`src/rtl/mac_seq_ctrl_if.sv`:
```
`default_nettype none
// ---------------------------------------------------------------------------
// mac_seq_ctrl_if : job, operand, MAC-lane and result signals of the MAC
//                   sequencer.                                 Revision 1.0
// ---------------------------------------------------------------------------
interface mac_seq_ctrl_if #(
  parameter int DW    = 32,
  parameter int LEN_W = 10
) ();
  logic             cfg_valid;
  logic             cfg_ready;
  logic [LEN_W-1:0] cfg_len;
  logic             abort;
  logic             in_valid;
  logic             in_ready;
  logic [DW-1:0]    in_data;
  logic [DW-1:0]    in_weight;
  logic             mac_rst_n;
  logic [DW-1:0]    mac_data_value;
  logic             mac_data_valid;
  logic [DW-1:0]    mac_weight_value;
  logic             mac_weight_valid;
  logic [DW-1:0]    mac_out;
  logic             res_valid;
  logic             res_ready;
  logic [DW-1:0]    res_data;
  logic             busy;

  // Scheduler / MAC-lane side of the sequencer
  modport master (
    output cfg_valid, cfg_len, abort, in_valid, in_data, in_weight,
           mac_out, res_ready,
    input  cfg_ready, in_ready, mac_rst_n, mac_data_value, mac_data_valid,
           mac_weight_value, mac_weight_valid, res_valid, res_data, busy
  );

  // The sequencer itself
  modport slave (
    input  cfg_valid, cfg_len, abort, in_valid, in_data, in_weight,
           mac_out, res_ready,
    output cfg_ready, in_ready, mac_rst_n, mac_data_value, mac_data_valid,
           mac_weight_value, mac_weight_valid, res_valid, res_data, busy
  );
endinterface
`default_nettype wire

```
`src/rtl/mac_seq_ctrl.sv`:
```
`default_nettype none
// ---------------------------------------------------------------------------
// mac_seq_ctrl : clears one MAC lane, streams a job's operand pairs into it,
//                waits out the MAC latency and returns the dot product.
//                                                              Revision 1.0
// ---------------------------------------------------------------------------
module mac_seq_ctrl #(
  parameter int DW      = 32,
  parameter int LEN_W   = 10,
  parameter int MAC_LAT = 2
) (
  input  wire           clk,
  input  wire           rst,
  mac_seq_ctrl_if.slave bus
);

  localparam logic [2:0] c_IDLE   = 3'd0;
  localparam logic [2:0] c_CLEAR  = 3'd1;
  localparam logic [2:0] c_STREAM = 3'd2;
  localparam logic [2:0] c_DRAIN  = 3'd3;
  localparam logic [2:0] c_DONE   = 3'd4;

  localparam int c_DRN_W = (MAC_LAT < 1) ? 1 : $clog2(MAC_LAT + 1);

  logic [2:0]         r_state;
  logic [LEN_W-1:0]   r_len;
  logic [LEN_W-1:0]   r_cnt;
  logic [c_DRN_W-1:0] r_drain;
  logic               r_mac_rst_n;
  logic               r_mac_valid;
  logic [DW-1:0]      r_mac_data;
  logic [DW-1:0]      r_mac_weight;
  logic [DW-1:0]      r_res_data;

  logic w_abort;
  logic w_last;

  assign w_abort = bus.abort && (r_state != c_IDLE);
  assign w_last  = (r_cnt == (r_len - LEN_W'(1)));

  always_ff @(posedge clk) begin
    if (rst) begin
      r_state      <= c_IDLE;
      r_len        <= '0;
      r_cnt        <= '0;
      r_drain      <= '0;
      r_mac_rst_n  <= 1'b0;
      r_mac_valid  <= 1'b0;
      r_mac_data   <= '0;
      r_mac_weight <= '0;
      r_res_data   <= '0;
    end else begin
      // Operands are single-cycle pulses; the accumulator clear is too
      r_mac_rst_n <= 1'b1;
      r_mac_valid <= 1'b0;
      if (w_abort) begin
        r_state     <= c_IDLE;
        r_mac_rst_n <= 1'b0;
      end else begin
        case (r_state)
          c_IDLE: begin
            if (bus.cfg_valid) begin
              r_len <= bus.cfg_len;
              r_cnt <= '0;
              if (bus.cfg_len == '0) begin
                r_res_data <= '0;
                r_state    <= c_DONE;
              end else begin
                r_mac_rst_n <= 1'b0;
                r_state     <= c_CLEAR;
              end
            end
          end
          c_CLEAR: begin
            r_cnt   <= '0;
            r_state <= c_STREAM;
          end
          c_STREAM: begin
            if (bus.in_valid) begin
              r_mac_data   <= bus.in_data;
              r_mac_weight <= bus.in_weight;
              r_mac_valid  <= 1'b1;
              r_cnt        <= r_cnt + LEN_W'(1);
              if (w_last) begin
                r_drain <= c_DRN_W'(MAC_LAT);
                r_state <= c_DRAIN;
              end
            end
          end
          c_DRAIN: begin
            // Zero count marks the cycle the last product reaches mac_out
            if (r_drain == '0) begin
              r_res_data <= bus.mac_out;
              r_state    <= c_DONE;
            end else begin
              r_drain <= r_drain - c_DRN_W'(1);
            end
          end
          c_DONE: begin
            if (bus.res_ready) begin
              r_state <= c_IDLE;
            end
          end
          default: r_state <= c_IDLE;
        endcase
      end
    end
  end

  assign bus.cfg_ready        = (r_state == c_IDLE);
  assign bus.in_ready         = (r_state == c_STREAM);
  assign bus.busy             = (r_state != c_IDLE);
  assign bus.res_valid        = (r_state == c_DONE);
  assign bus.res_data         = r_res_data;
  assign bus.mac_rst_n        = r_mac_rst_n;
  assign bus.mac_data_value   = r_mac_data;
  assign bus.mac_data_valid   = r_mac_valid;
  assign bus.mac_weight_value = r_mac_weight;
  assign bus.mac_weight_valid = r_mac_valid;

endmodule
`default_nettype wire

```
`src/flat_wrapper.sv`:
```
// flat-port wrapper written by rule: the top's interface ports become plain ports
module mac_seq_ctrl_flat 
#(
  parameter int DW      = 32,
  parameter int LEN_W   = 10,
  parameter int MAC_LAT = 2
)
  (clk, rst, bus_cfg_valid, bus_cfg_len, bus_abort, bus_in_valid, bus_in_data, bus_in_weight, bus_mac_out, bus_res_ready, bus_cfg_ready, bus_in_ready, bus_mac_rst_n, bus_mac_data_value, bus_mac_data_valid, bus_mac_weight_value, bus_mac_weight_valid, bus_res_valid, bus_res_data, bus_busy);
  mac_seq_ctrl_if #(.DW(DW), .LEN_W(LEN_W)) bus_i ();
  input  wire clk;
  input  wire rst;
  input wire logic [$bits(bus_i.cfg_valid)-1:0] bus_cfg_valid;
  input wire logic [$bits(bus_i.cfg_len)-1:0] bus_cfg_len;
  input wire logic [$bits(bus_i.abort)-1:0] bus_abort;
  input wire logic [$bits(bus_i.in_valid)-1:0] bus_in_valid;
  input wire logic [$bits(bus_i.in_data)-1:0] bus_in_data;
  input wire logic [$bits(bus_i.in_weight)-1:0] bus_in_weight;
  input wire logic [$bits(bus_i.mac_out)-1:0] bus_mac_out;
  input wire logic [$bits(bus_i.res_ready)-1:0] bus_res_ready;
  output wire logic [$bits(bus_i.cfg_ready)-1:0] bus_cfg_ready;
  output wire logic [$bits(bus_i.in_ready)-1:0] bus_in_ready;
  output wire logic [$bits(bus_i.mac_rst_n)-1:0] bus_mac_rst_n;
  output wire logic [$bits(bus_i.mac_data_value)-1:0] bus_mac_data_value;
  output wire logic [$bits(bus_i.mac_data_valid)-1:0] bus_mac_data_valid;
  output wire logic [$bits(bus_i.mac_weight_value)-1:0] bus_mac_weight_value;
  output wire logic [$bits(bus_i.mac_weight_valid)-1:0] bus_mac_weight_valid;
  output wire logic [$bits(bus_i.res_valid)-1:0] bus_res_valid;
  output wire logic [$bits(bus_i.res_data)-1:0] bus_res_data;
  output wire logic [$bits(bus_i.busy)-1:0] bus_busy;
  assign bus_i.cfg_valid = bus_cfg_valid;
  assign bus_i.cfg_len = bus_cfg_len;
  assign bus_i.abort = bus_abort;
  assign bus_i.in_valid = bus_in_valid;
  assign bus_i.in_data = bus_in_data;
  assign bus_i.in_weight = bus_in_weight;
  assign bus_i.mac_out = bus_mac_out;
  assign bus_i.res_ready = bus_res_ready;
  assign bus_cfg_ready = bus_i.cfg_ready;
  assign bus_in_ready = bus_i.in_ready;
  assign bus_mac_rst_n = bus_i.mac_rst_n;
  assign bus_mac_data_value = bus_i.mac_data_value;
  assign bus_mac_data_valid = bus_i.mac_data_valid;
  assign bus_mac_weight_value = bus_i.mac_weight_value;
  assign bus_mac_weight_valid = bus_i.mac_weight_valid;
  assign bus_res_valid = bus_i.res_valid;
  assign bus_res_data = bus_i.res_data;
  assign bus_busy = bus_i.busy;
  mac_seq_ctrl #(.DW(DW), .LEN_W(LEN_W), .MAC_LAT(MAC_LAT)) u_core (.clk(clk), .rst(rst), .bus(bus_i));
endmodule
```
`config.mk`:
```
export PLATFORM = ihp-sg13g2
export DESIGN_NAME = mac_seq_ctrl_flat
export DESIGN_NICKNAME = d
export VERILOG_FILES = /design/src/rtl/mac_seq_ctrl_if.sv /design/src/rtl/mac_seq_ctrl.sv /design/src/flat_wrapper.sv
export SDC_FILE = /design/constraint.sdc
export NUM_CORES = 1
export LEC_CHECK = 0
export BUFFER_PORTS_ARGS = -buffer_cell sg13g2_buf_2
export CAP_MARGIN = 20
export CORE_MARGIN = 22
export CORE_UTILIZATION = 56
export DETAILED_ROUTE_END_ITERATION = 16
export GPL_ROUTABILITY_DRIVEN = 0
export PLACE_DENSITY = 0.88
export RECOVER_POWER = 50
export SYNTH_ARGS = -nofsm -noshare
export SYNTH_HDL_FRONTEND = slang
export SYNTH_SLANG_ARGS = --single-unit
```
`constraint.sdc`:
```
create_clock -name clk -period 2.9 [get_ports clk]
set_clock_uncertainty 0.2 [all_clocks]
set_input_delay 0.435 -clock clk [delete_from_list [all_inputs] [get_ports clk]]
set_output_delay 0.435 -clock clk [all_outputs]
set_load 0.01 [all_outputs]
```
# [Word level (Yosys, flattened, before mapping)]
# Index checks and enable logic that the tools add are counted.
[op_classes] add_sub_neg=3 n_reduce_logical=16 eq_ne=12 bitwise_logic=2 n_mux=22
[op_table] operator="$mux 32" n=3
[op_table] operator="$pmux 32 s2" n=1
[op_table] operator="$pmux 10 s3" n=1
[op_table] operator="$mux 10" n=2
[op_table] operator="$mux 3" n=6
[op_table] operator="$pmux 3 s5" n=1
[op_table] operator="$reduce_and 5->1" n=3
[op_table] operator="$add 10x1->10 const B" n=1
[op_table] operator="$eq 10x10->1" n=1
[op_table] operator="$logic_not 10->1" n=1
[op_table] operator="$sub 10x1->10 const B" n=1
[op_table] operator="$ne 2x2->1 const B" n=4
[op_table] operator="$eq 3x2->1 const B" n=2
[op_table] operator="$mux 2" n=3
[op_table] operator="$ne 2x1->1 const B" n=3
[op_table] operator="$reduce_and 3->1" n=2
[op_table] operator="$reduce_bool 3->1" n=2
[op_table] operator="$mux 1" n=4
[op_table] operator="$pmux 2 s2" n=1
[op_table] operator="$reduce_and 4->1" n=1
[op_table] operator="$reduce_bool 2->1" n=2
[op_table] operator="$eq 3x1->1 const B" n=1
[op_table] operator="$eq 3x3->1 const B" n=1
[op_table] operator="$logic_not 3->1" n=1
[op_table] operator="other kinds (6)" n=7
[totals] ff_bits=123 word_cells=64 out_inout_bits=103

# [Logic depth before layout (Yosys ltp)]
# Gate-level depths: netlist of the first run.
[depth] word_depth=5 depth_mapped=10

# [Worst setup path before layout of the first run]
# Ideal clock, no wire load.
[synth_path] kind="input-to-reg" startpoint="input port bus_cfg_len[9]" endpoint="register u_core.r_res_data[0], in the netlist u_core.bus.res_data[0]" setup_time_ps=126 t_arrival_ps=1228 n_path_buf=2 stages=8 path_slack_ps=1346 path_cell_list="nor4_1 -> nand3_1 -> nor2_2 -> nand2b_1 -> buf_8 -> buf_4 -> nand3_1 -> a21oi_1"
[synth_via] elab_chain_len=3
[synth_lines] item="start, declared" line_no="flat_wrapper.sv:13" source="input wire logic [$bits(bus_i.cfg_len)-1:0] bus_cfg_len;"
[synth_lines] item="$logic_not 10->1" line_no="mac_seq_ctrl.sv:65" source="if (bus.cfg_len == '0) begin"
[synth_lines] item="$ne 2x1->1 (no source line)"
[synth_lines] item="$reduce_and 5->1 (no source line)"
[synth_lines] item="end signal, assigned" line_no="mac_seq_ctrl.sv:93" source="r_res_data <= bus.mac_out;"
[synth_lines] item="end, declared" line_no="mac_seq_ctrl.sv:33" source="logic [DW-1:0] r_res_data;"
# Every way passes these cells.
# A chain may end at the register's enable or synchronous reset.

# [Worst setup path in the final report of the first run]
[layout_path] startpoint="register u_core.r_state[1]" endpoint="register u_core.r_mac_weight[21], in the netlist u_core.bus.mac_weight_value[21]"
[layout_via] elab_chain_len=4 elab_cells_between_ends=5
[layout_lines] item="start, declared" line_no="mac_seq_ctrl.sv:25" source="logic [2:0] r_state;"
[layout_lines] item="start signal, assigned" line_no="mac_seq_ctrl.sv:43" source="r_state <= c_IDLE;"
[layout_lines] item="start signal, assigned" line_no="mac_seq_ctrl.sv:57" source="r_state <= c_IDLE;"
[layout_lines] item="start signal, assigned" line_no="mac_seq_ctrl.sv:67" source="r_state <= c_DONE;"
[layout_lines] item="$reduce_bool 3->1" line_no="mac_seq_ctrl.sv:38" source="assign w_abort = bus.abort && (r_state != c_IDLE);"
[layout_lines] item="$logic_and 1x1->1" line_no="mac_seq_ctrl.sv:38"
[layout_lines] item="$not 1->1 (no source line)"
[layout_lines] item="$reduce_and 3->1 (no source line) (*)"
[layout_lines] item="end signal, assigned" line_no="mac_seq_ctrl.sv:81" source="r_mac_weight <= bus.in_weight;"
[layout_lines] item="end, declared" line_no="mac_seq_ctrl.sv:32" source="logic [DW-1:0] r_mac_weight;"
# Every way passes the cells marked *; elsewhere a longest branch is shown, timed or not.

==> run_results.csv, run 1 <==
group,metric,value,unit
run_status,status,"finished with violations",
run_status,violations,"fanout limit",
critical_path,cp_top_family,"simple AND/OR/NAND/NOR gates",
placement,dpl.hpwl,20400,um
pwr,irDropWorstVdd,6630,uV
pwr,p_leak,304,nW
pwr,netSwitchingPower,0.951,mW
logic_synthesis,synth.yosys.seq_area_share,56.2,%
clock_network,clock-sinks,123,
logic_synthesis,yosys.area.top_type,"dfrbpq_1",
placement,port_buffers,214,
logic_synthesis,synth_cell_types,36,
sta,rsz0062_at_grt,"false",
drt,drc,0,
drt,drt_iter0_drc,478,
floorplanning,dieArea,33300,um^2
logic_synthesis,syn_inst,655,
logic_synthesis,synth_top_cell_area_share,56.2,%
critical_path,crit_chain,"nor2b_1 -> nand2_1 -> nor3_2 -> buf_1 -> buf_1 -> buf_1 -> nand2_1 -> a21oi_1",
logic_synthesis,synth.avg_cell_area,16.4,um^2
logic_synthesis,synth.area.top_cells,"dfrbpq_1, nand2_1, a21oi_1",
critical_path,slowest_delay,0.32,ns
drt,wl,34000,um
floorplanning,die_x,182,um
critical_path,path_class,"reg -> reg",
sta,setup_viol,0,
clock_network,cts_resized,0,
worst_hold_path,hold_path.class,"in -> reg",
final_layout,area_growth,47.3,%
clock_network,cts_buffer_depth,3,
critical_path,critical_path_buf_inv_count,3,
sta,post-route-period-util,74.5,%
pwr,p_seq_share,54.7,%
floorplanning,coreArea,18800,um^2
floorplanning,start_util,57.0,%
critical_path,worstPathArrival,2.25,ns
sta,layout_setup_ws,0.741,ns
global_route,grt_pass1_wl,49300,um
sta,fin_setup_tns,0,ns
clock_network,insertion_delay,0.42,ns
sta,fmax,0.463,GHz
drt,avgViaCountPerCell,5.86,
final_layout,fin_area,15800,um^2
critical_path,critPathLaunch,"u_core.r_state[1]$_SDFFE_PP0P_",
sta,min_period,2.16,ns
critical_path,cp-end-kind,"flop",
global_route,antenna_found_initial,0,
placement,dp_slack,0.890,ns
pwr,switching_share,21.3,%
global_route,grt_usage,13.2,%
global_route,grt_pass1_vias,6566,
global_route,grt_overflow,0,
job,maxCapViolations,0,
worst_hold_path,min_from,"bus_cfg_len[0]",
critical_path,r2r_start,"u_core.r_state[1]$_SDFFE_PP0P_",
critical_path,crit_fanout,8,
critical_path,worst_path_max_delay_cell,"nor3_2",
floorplanning,ios,215,
logic_synthesis,ys_ff_latch,123,
pwr,p_int,3.51,mW
logic_synthesis,syn_area,10700,um^2
critical_path,startpoint_type,"flop",
critical_path,crit_top_cell,"buf_1",
sta,worst_pin_slew,0.329,ns
global_route,grt_max_degree,17,
clock_network,cts_root_buf,"buf_4",
clock_network,cts_tree,"done",
logic_synthesis,muxShareOfSynthArea,0.677,%
logic_synthesis,ys_warn_count,1,
logic_synthesis,synth-compound-area-share,12.9,%
logic_synthesis,yosys.area_share.simple,23.4,%
pwr,power_density,282,nW/um^2
sta,slew_headroom,86.9,%
final_layout,final_nets,1261,
clock_network,clkSlewWorstSetupHoldPaths,0.04,ns
sta,hold_viol,0,
drt,antenna_left,0,
floorplanning,die_h,182,um
logic_synthesis,synth_comb_area_leader,"simple AND/OR/NAND/NOR gates",
drt,dr.pass1.iters,5,
sta,maxSlewViolCount,0,
pwr,clockPowerShare,30.7,%
clock_network,h-tree-depth,5,
clock_network,cts_buffers,49,
placement,placedInstanceArea,13500,um^2
logic_synthesis,synthXorXnorAreaFrac,1.08,%
drt,dr_total_vias,6756,
final_layout,final_layout_size_suffix_gt1_share,15.0,%
pwr,combPwrFrac,14.6,%
floorplanning,tap_cells,0,
sta,drv_fanout,1,
logic_synthesis,synth_ff_type,"dfrbpq_1",
logic_synthesis,synth_most_common_cell,"nand2_1",
critical_path,required,2.99,ns
drt,wl_per_cell,29.5,um
final_layout,antenna_cells,0,
logic_synthesis,yosys-top-cells-count,"nand2_1, a21oi_1, dfrbpq_1",
floorplanning,fp-row-count,36,
-- cell usage in the layout, fill, tap and decap left out, types with 12 or more instances in the layout --
cell | Yosys | final
nand2_1 | 189 | 189
buf_1 | 29 | 159
a21oi_1 | 123 | 123
dfrbpq_1 | 123 | 123
tiehi | 1 | 123
buf_2 | 14 | 114
dlygate4sd3_1 | 0 | 101
nand3_1 | 37 | 37
buf_4 | 5 | 33
nor2_1 | 23 | 23
buf_8 | 5 | 16
inv_1 | 9 | 15
nor2b_1 | 12 | 13
o21ai_1 | 12 | 12
-- worst register-to-register path, delay by kind of cell, from the launching register on --
kind / cells / stage delay (ns)
flops: 1 / 0.21
buf+inv: 3 / 0.62
simple gates: 4 / 0.88
compound gates: 1 / 0.12
-- sequential cells by signal (all words and copies together) (netlist names) --
signal,count
u_core.r_drain,2
u_core.bus.res_data,32
u_core.r_len,10
u_core.bus.mac_data_valid,1
u_core.bus.mac_data_value,32
u_core.r_state,3
u_core.bus.mac_weight_value,32
u_core.r_cnt,10
u_core.bus.mac_rst_n,1
-- layer usage --
layer | wire length, um | up-vias | GRT usage (%) | share of wire, %
Metal4 | 3460 | 8 | 1.38 | 10
Metal5 | 33 | - | 0 | 0.097
Metal3 | 13900 | 447 | 18.9 | 41
Metal1 | - | 3153 | - | -
Metal2 | 16600 | 3148 | 34.5 | 49
-- area by class of cell --
cell class / count / area [um^2]
multi-input combinational: 467 / 4080
tie: 123 / 893
timing repair buffer: 374 / 3840
fill: 722 / 3020
clock inverter: 5 / 27.2
sequential: 123 / 6030
inverter: 11 / 72.6
clock buffer: 49 / 856
-- cells by family (layout without fill, tap and decap cells) --
group,after synthesis,after routing
AO/OA/AOI/OAI,148,148
AND/OR/NAND/NOR,307,307
other,1,123
buffers and inverters,64,439
XOR/XNOR,8,8
flip-flops,123,123
multiplexers,4,4
-- path summary, 6_finish.rpt --
check | slack (ns) | cells after the start | to
setup / recovery | 0.74 | 8 | u_core.bus.mac_weight_value[21]$_SDFFE_PP0P_
hold / removal | 0.02 | 3 | u_core.r_len[0]$_SDFFE_PP0P_
setup reg to reg | 0.74 | 8 | u_core.bus.mac_weight_value[21]$_SDFFE_PP0P_
hold reg to reg | 0.09 | 2 | u_core.bus.res_data[23]$_SDFFE_PP0P_
-- power groups by stage --
stage | clock network (mW) | registers (mW) | logic [mW]
after floorplan | 0 | 2.46 | 0.364
final | 1.37 | 2.44 | 0.652
after CTS | 1.33 | 2.44 | 0.627
after detailed placement | 0 | 2.46 | 0.542
after global placement | 0 | 2.46 | 0.533
after global routing | 1.45 | 2.45 | 0.707
-- metrics by stage --
| stage | util (%) | power [mW] | instances | hold slack, ns |
|---|---|---|---|---|
| finish | 84.0 | 4.46 | 1152 | 0.0190 |
| floorplan | - | 2.83 | 777 | 0.0846 |
| CTS | 84.5 | 4.39 | 1147 | 0.000184 |
| detailed placement | 71.5 | 3.01 | 997 | 0.0845 |
| global placement | 71.5 | 2.99 | 997 | 0.0815 |
| global route | 84.0 | 4.61 | 1152 | 0.000391 |
-- repair_timing --
| action | CTS | global route |
|---|---|---|
| setup buffers | 0 | 0 |
| hold endpoints to repair | 96 | 5 |
| setup endpoints to repair | 0 | 0 |
| hold buffers | 96 | 5 |
Power figures use the tool's default switching activity.
==> run 2, diff against run 1 <==
- ABC_AREA: not set -> 1
- CORE_UTILIZATION: 56 -> 46
- PLACE_DENSITY: 0.88 -> 0.78
- clock period: 2.9 -> 1.9 ns (I/O delays scaled with it)
==> run_results.csv, run 2 <==
group,metric,value,unit
run_status,status,"finished with violations",
run_status,violations,"fanout limit",
sta,min_period,1.77,ns
worst_hold_path,min_from,"bus_res_ready",
critical_path,r2r_start,"u_core.r_state[2]$_SDFFE_PP0P_",
drt,metal2Wirelength,18100,um
critical_path,ff2ff_setup_slack,0.13,ns
global_route,grt_pass1_vias,6504,
sta,slew_headroom,87.3,%
sta,fin_hold_ws,0.0363,ns
floorplanning,coreArea,22100,um^2
placement,dpl.hpwl,20500,um
global_route,grt_overflow,0,
drt,drt_iter0_drc,603,
sta,worst_pin_slew,0.318,ns
final_layout,final_nets,1287,
floorplanning,die_h,194,um
worst_hold_path,hold_depth,4,
pwr,power_density,589,nW/um^2
critical_path,cp-end-kind,"flop",
clock_network,clock-sinks,123,
global_route,grt_usage,11.9,%
drt,drc,0,
clock_network,postCtsSetupBuffers,0,
critical_path,worst_path_max_delay_cell,"buf_2",
drt,avgViaCountPerCell,5.58,
final_layout,final_layout_size_suffix_gt1_share,16.3,%
drt,dr_total_vias,6574,
global_route,grt_max_degree,17,
critical_path,startpoint_type,"flop",
clock_network,cts_root_buf,"buf_8",
sta,setup_viol,0,
logic_synthesis,ys_ff_latch,123,
logic_synthesis,synth_ff_type,"dfrbpq_1",
pwr,power,9.74,mW
final_layout,area_growth,59.9,%
clock_network,cts_tree,"done",
logic_synthesis,yosys.area.top_type,"dfrbpq_1",
critical_path,crit_chain,"inv_2 -> nand2_1 -> nor2_2 -> inv_2 -> nor3_2 -> buf_1 -> buf_1 -> buf_2 -> o21ai_1 -> a21oi_1",
global_route,grt_pass1_wl,49100,um
clock_network,cts_buffers,49,
sta,maxSlewViolCount,0,
clock_network,h-tree-depth,5,
clock_network,insertion_delay,0.36,ns
floorplanning,fp-row-count,39,
logic_synthesis,synth_cell_types,26,
drt,wl_metal3,12300,um
critical_path,required,1.93,ns
pwr,irDropWorstVdd,12800,uV
sta,fmax,0.566,GHz
final_layout,most-common-layout-cells,"buf_1, dfrbpq_1, tiehi",
logic_synthesis,yosys-top-cells-count,"dfrbpq_1, a21oi_1, inv_1",
drt,metal4WireLength,2940,um
drt,dr.pass1.iters,5,
critical_path,rr_worst_depth,10,
logic_synthesis,ys_warn_count,1,
sta,drv_fanout,1,
critical_path,crit_fanout,8,
critical_path,worstPathArrival,1.80,ns
job,maxCapViolations,0,
critical_path,path_class,"reg -> reg",
logic_synthesis,syn_inst,648,
critical_path,slowest_delay,0.19,ns
logic_synthesis,synth.avg_cell_area,16.0,um^2
drt,antenna_left,0,
drt,wl_per_cell,28.3,um
logic_synthesis,synth_most_common_cell,"dfrbpq_1",
logic_synthesis,synth_top_cell_area_share,58.2,%
floorplanning,tap_cells,0,
floorplanning,die_x,194,um
clock_network,cts_buffer_depth,3,
logic_synthesis,synth.yosys.seq_area_share,58.2,%
worst_hold_path,min_to,"u_core.r_state[1]$_SDFFE_PP0P_",
logic_synthesis,synth.area.top_cells,"dfrbpq_1, a21oi_1, o21ai_1",
placement,port_buffers,214,
sta,post-route-period-util,93.0,%
floorplanning,ios,215,
pwr,p_leak,503,nW
sta,hold_viol,0,
global_route,antenna_found_initial,1,
final_layout,final_common_cell,"buf_1",
drt,wl,33300,um
floorplanning,dieArea,37600,um^2
clock_network,clkSlewWorstSetupHoldPaths,0.02,ns
logic_synthesis,syn_area,10300,um^2
worst_hold_path,hold_path.class,"in -> reg",
critical_path,reg2reg_to,"u_core.bus.mac_data_value[8]$_SDFFE_PP0P_",
floorplanning,start_util,46.9,%
==> run 2: cell count changes in the layout (fill, tap and decap cells not counted), moves of 7 or more <==
| cell | before | now |
|---|---|---|
| buf_4 | 33 | 2 |
| inv_1 | 15 | 99 |
| nor3_1 | 9 | 41 |
| and2_1 | 7 | 0 |
| o21ai_1 | 12 | 82 |
| buf_16 | 0 | 16 |
| nor2b_1 | 13 | 5 |
| buf_8 | 16 | 34 |
| nand3_1 | 37 | 11 |
| buf_2 | 114 | 121 |
| nand2_1 | 189 | 37 |
| dlygate4sd3_1 | 101 | 110 |
| nor2_1 | 23 | 58 |
==> run 2: worst max-delay path, delay by kind of cell (launching register included) <==
family	cells	cell delay, ns
DFF	1	0.18
buffers and inverters	5	0.65
AOI/OAI and AO/OA	2	0.21
and+or+nand+nor	3	0.38
==> run 2: logic make-up after synthesis <==
| group | after synthesis | share of synthesized area [%] |
|---|---|---|
| AOI/OAI and AO/OA | 202 | 17.8 |
| xor gates and xnor gates | 7 | 0.982 |
| buffers and inverters | 139 | 8.61 |
| DFF | 123 | 58.2 |
| other | 1 | 0.0701 |
| and+or+nand+nor | 176 | 14.3 |
==> run 2: per-layer routing <==
layer / share of wire, % / up-vias / global-route usage, %
Metal1: - / 3165 / -
Metal2: 54 / 3070 / 33.3
Metal3: 37 / 339 / 15.6
Metal4: 8.8 / 0 / 1.13
Metal5: 0 / - / 0
==> run 2: repair_timing <==
action,CTS,global route
gates resized for setup,0,13
hold endpoints to repair,108,0
setup endpoints to repair,0,50
hold buffers,110,0
==> run 2: worst max-delay path by stage <==
stage	end	slack, ns	from	depth (start not counted)
after global placement	u_core.bus.mac_data_value[7]$_SDFFE_PP0P_	0.16	u_core.r_state[2]$_SDFFE_PP0P_	10
after floorplan	u_core.r_state[2]$_SDFFE_PP0P_	0.39	u_core.r_len[0]$_SDFFE_PP0P_	11
after detailed placement	u_core.bus.mac_data_value[2]$_SDFFE_PP0P_	0.16	u_core.r_state[2]$_SDFFE_PP0P_	10
after global routing	u_core.bus.mac_data_value[8]$_SDFFE_PP0P_	-0.007	u_core.r_state[2]$_SDFFE_PP0P_	10
final	u_core.bus.mac_data_value[8]$_SDFFE_PP0P_	0.13	u_core.r_state[2]$_SDFFE_PP0P_	10
after CTS	u_core.bus.mac_data_value[2]$_SDFFE_PP0P_	0.13	u_core.r_state[2]$_SDFFE_PP0P_	10
==> run 2: metrics by stage <==
step	setup slack, ns	cells	setup TNS [ns]	utilization, %	instance area, um^2
after floorplan	0.394	770	0	-	11200
after global placement	0.157	1014	0	60.6	13400
after detailed placement	0.158	1014	0	60.6	13400
after CTS	0.135	1178	0	75.6	16700
after global routing	-0.00730	1179	-0.00730	74.9	16500
final	0.132	1179	0	74.9	16500
==> run 2: area by class of cell <==
class                   instances  area [um^2]
inverters                      98          544
repair buffers                395         4120
clock inverters                 5         27.2
diodes                          1         5.44
tie cells                     123          893
flip-flops and latches        123         6030
multi-input cells             385         3430
fillers                       892         5530
clock buffers                  49         1500
==> run 2: power by group <==
group / internal, mW / switching [mW]
registers: 4.10 / 0.165
logic: 0.784 / 1.18
clock network: 2.50 / 1.02
total: 7.38 / 2.36
==> run 3, diff against run 2 <==
- ABC_AREA: 1 -> 0
- CORE_UTILIZATION: 46 -> 47
- PLACE_DENSITY: 0.78 -> 0.79
==> run_results.csv, run 3 (synthesis gave the netlist of run 1 again) <==
group,metric,value,unit
clock_network,insertion_delay,0.36,ns
critical_path,reg2reg_to,"u_core.bus.res_data[14]$_SDFFE_PP0P_",
placement,port_buffers,214,
sta,slew_headroom,83.1,%
clock_network,cts_buffers,49,
floorplanning,coreArea,22200,um^2
worst_hold_path,min_to,"u_core.r_len[8]$_SDFFE_PP0P_",
pwr,p_leak,485,nW
global_route,grt_max_degree,17,
run_status,status,"finished with violations",
pwr,irDropWorstVdd,10900,uV
sta,drv_fanout,1,
clock_network,h-tree-depth,5,
final_layout,antenna_cells,0,
run_status,violations,"fanout limit",
critical_path,required,1.92,ns
worst_hold_path,min_from,"bus_cfg_valid",
clock_network,clkSlewWorstSetupHoldPaths,0.02,ns
final_layout,area_growth,55.5,%
clock_network,cts_root_buf,"buf_8",
floorplanning,die_h,195,um
floorplanning,die_x,195,um
critical_path,worstPathArrival,1.89,ns
critical_path,cp-end-kind,"flop",
critical_path,rr_worst_depth,7,
clock_network,clock-sinks,123,
final_layout,fin_area,16700,um^2
drt,dr_total_vias,6554,
floorplanning,start_util,48.3,%
critical_path,ff2ff_setup_slack,0.10,ns
sta,fmax,0.534,GHz
global_route,grt_overflow,0,
floorplanning,dieArea,38000,um^2
floorplanning,tap_cells,0,
critical_path,path_class,"in -> reg",
final_layout,final_layout_size_suffix_gt1_share,15.9,%
clock_network,cts_tree,"done",
final_layout,final_common_cell,"nand2_1",
clock_network,cts_buffer_depth,3,
pwr,power_density,496,nW/um^2
global_route,grt_usage,11.2,%
placement,placedInstanceArea,13500,um^2
final_layout,most-common-layout-cells,"nand2_1, buf_1, a21oi_1, dfrbpq_1, tiehi",
drt,antenna_left,0,
floorplanning,ios,215,
drt,drc,0,
drt,avgViaCountPerCell,5.62,
critical_path,crit_fanout,8,
sta,worst_pin_slew,0.425,ns
global_route,antenna_found_initial,0,
sta,maxSlewViolCount,0,
worst_hold_path,hold_depth,4,
drt,drt_iter0_drc,455,
worst_hold_path,hold_path.class,"in -> reg",
drt,wl,32200,um
critical_path,r2r_start,"u_core.r_state[1]$_SDFFE_PP0P_",
sta,hold_viol,0,
final_layout,final_nets,1276,
global_route,grt_pass1_vias,6557,
placement,dpl.hpwl,20600,um
drt,wl_per_cell,27.6,um
sta,min_period,1.87,ns
job,maxCapViolations,0,
drt,dr.pass1.iters,5,
global_route,grt_pass1_wl,48900,um
floorplanning,fp-row-count,39,
sta,setup_viol,0,
critical_path,startpoint_type,"input port",
sta,fin_setup_tns,0,ns
sta,post-route-period-util,98.7,%
run 3: metal layers:
| metal | up-vias | routed length (um) | GRT usage [%] |
|---|---|---|---|
| Metal1 | 3182 | - | - |
| Metal2 | 3074 | 16700 | 29.2 |
| Metal3 | 292 | 13900 | 16.9 |
| Metal4 | 6 | 1580 | 0.266 |
| Metal5 | - | 13 | 0 |
run 3: repair_timing:
action | in CTS | in global routing
hold buffers | 107 | 0
gates resized for setup | 0 | 2
setup endpoints to repair | 0 | 21
hold endpoints to repair | 107 | 0
setup buffers | 0 | 2
run 3: worst max path at each step:
stage | startpoint | endpoint | slack, ns | depth (start not counted)
6_report | bus_cfg_len[0] | u_core.bus.res_data[13]$_SDFFE_PP0P_ | 0.03 | 10
5_1_grt | bus_cfg_len[0] | u_core.bus.res_data[13]$_SDFFE_PP0P_ | -0.03 | 10
4_1_cts | bus_cfg_len[9] | u_core.bus.res_data[28]$_SDFFE_PP0P_ | 0.10 | 9
3_5_place_dp | bus_cfg_len[9] | u_core.bus.res_data[28]$_SDFFE_PP0P_ | 0.11 | 8
3_3_place_gp | bus_cfg_len[9] | u_core.bus.res_data[29]$_SDFFE_PP0P_ | 0.19 | 8
2_1_floorplan | u_core.r_len[3]$_SDFFE_PP0P_ | u_core.r_drain[0]$_SDFFE_PP0P_ | 0.45 | 7
run 3: area by class of cell:
type	instances	area [um^2]
Timing Repair Buffer	389	4050
Multi-Input combinational cell	467	4090
Sequential cell	123	6030
Clock inverter	5	27.2
Clock buffer	49	1500
Fill cell	945	5550
Inverter	11	74.4
Tie cell	123	893
run 3: where the power goes:
part	switching (mW)	internal (mW)
Sequential	0.0645	3.68
Clock	1.02	2.50
Combinational	0.549	0.457
run 3: worst max-delay path, cell delays in order:
cell and delay [ns]:
dlygate4sd3_1 0.39, buf_2 0.10, nor4_1 0.19, nand3_1 0.11, buf_4 0.11, nor2_2 0.08
nand2b_2 0.16, buf_1 0.17, nand3_1 0.16, a21oi_1 0.15
run 3: metrics by stage:
step	setup WS, ns	utilization, %	hold WS, ns	total power, mW	std cells
after global placement	0.187	61.0	0.0820	4.60	1004
after global routing	-0.0251	75.0	0.0223	8.53	1167
final	0.0256	75.0	0.0236	8.26	1167
after CTS	0.103	75.7	0.00180	8.23	1165
after floorplan	0.448	-	0.0846	4.32	777
after detailed placement	0.107	61.0	0.0883	4.61	1004
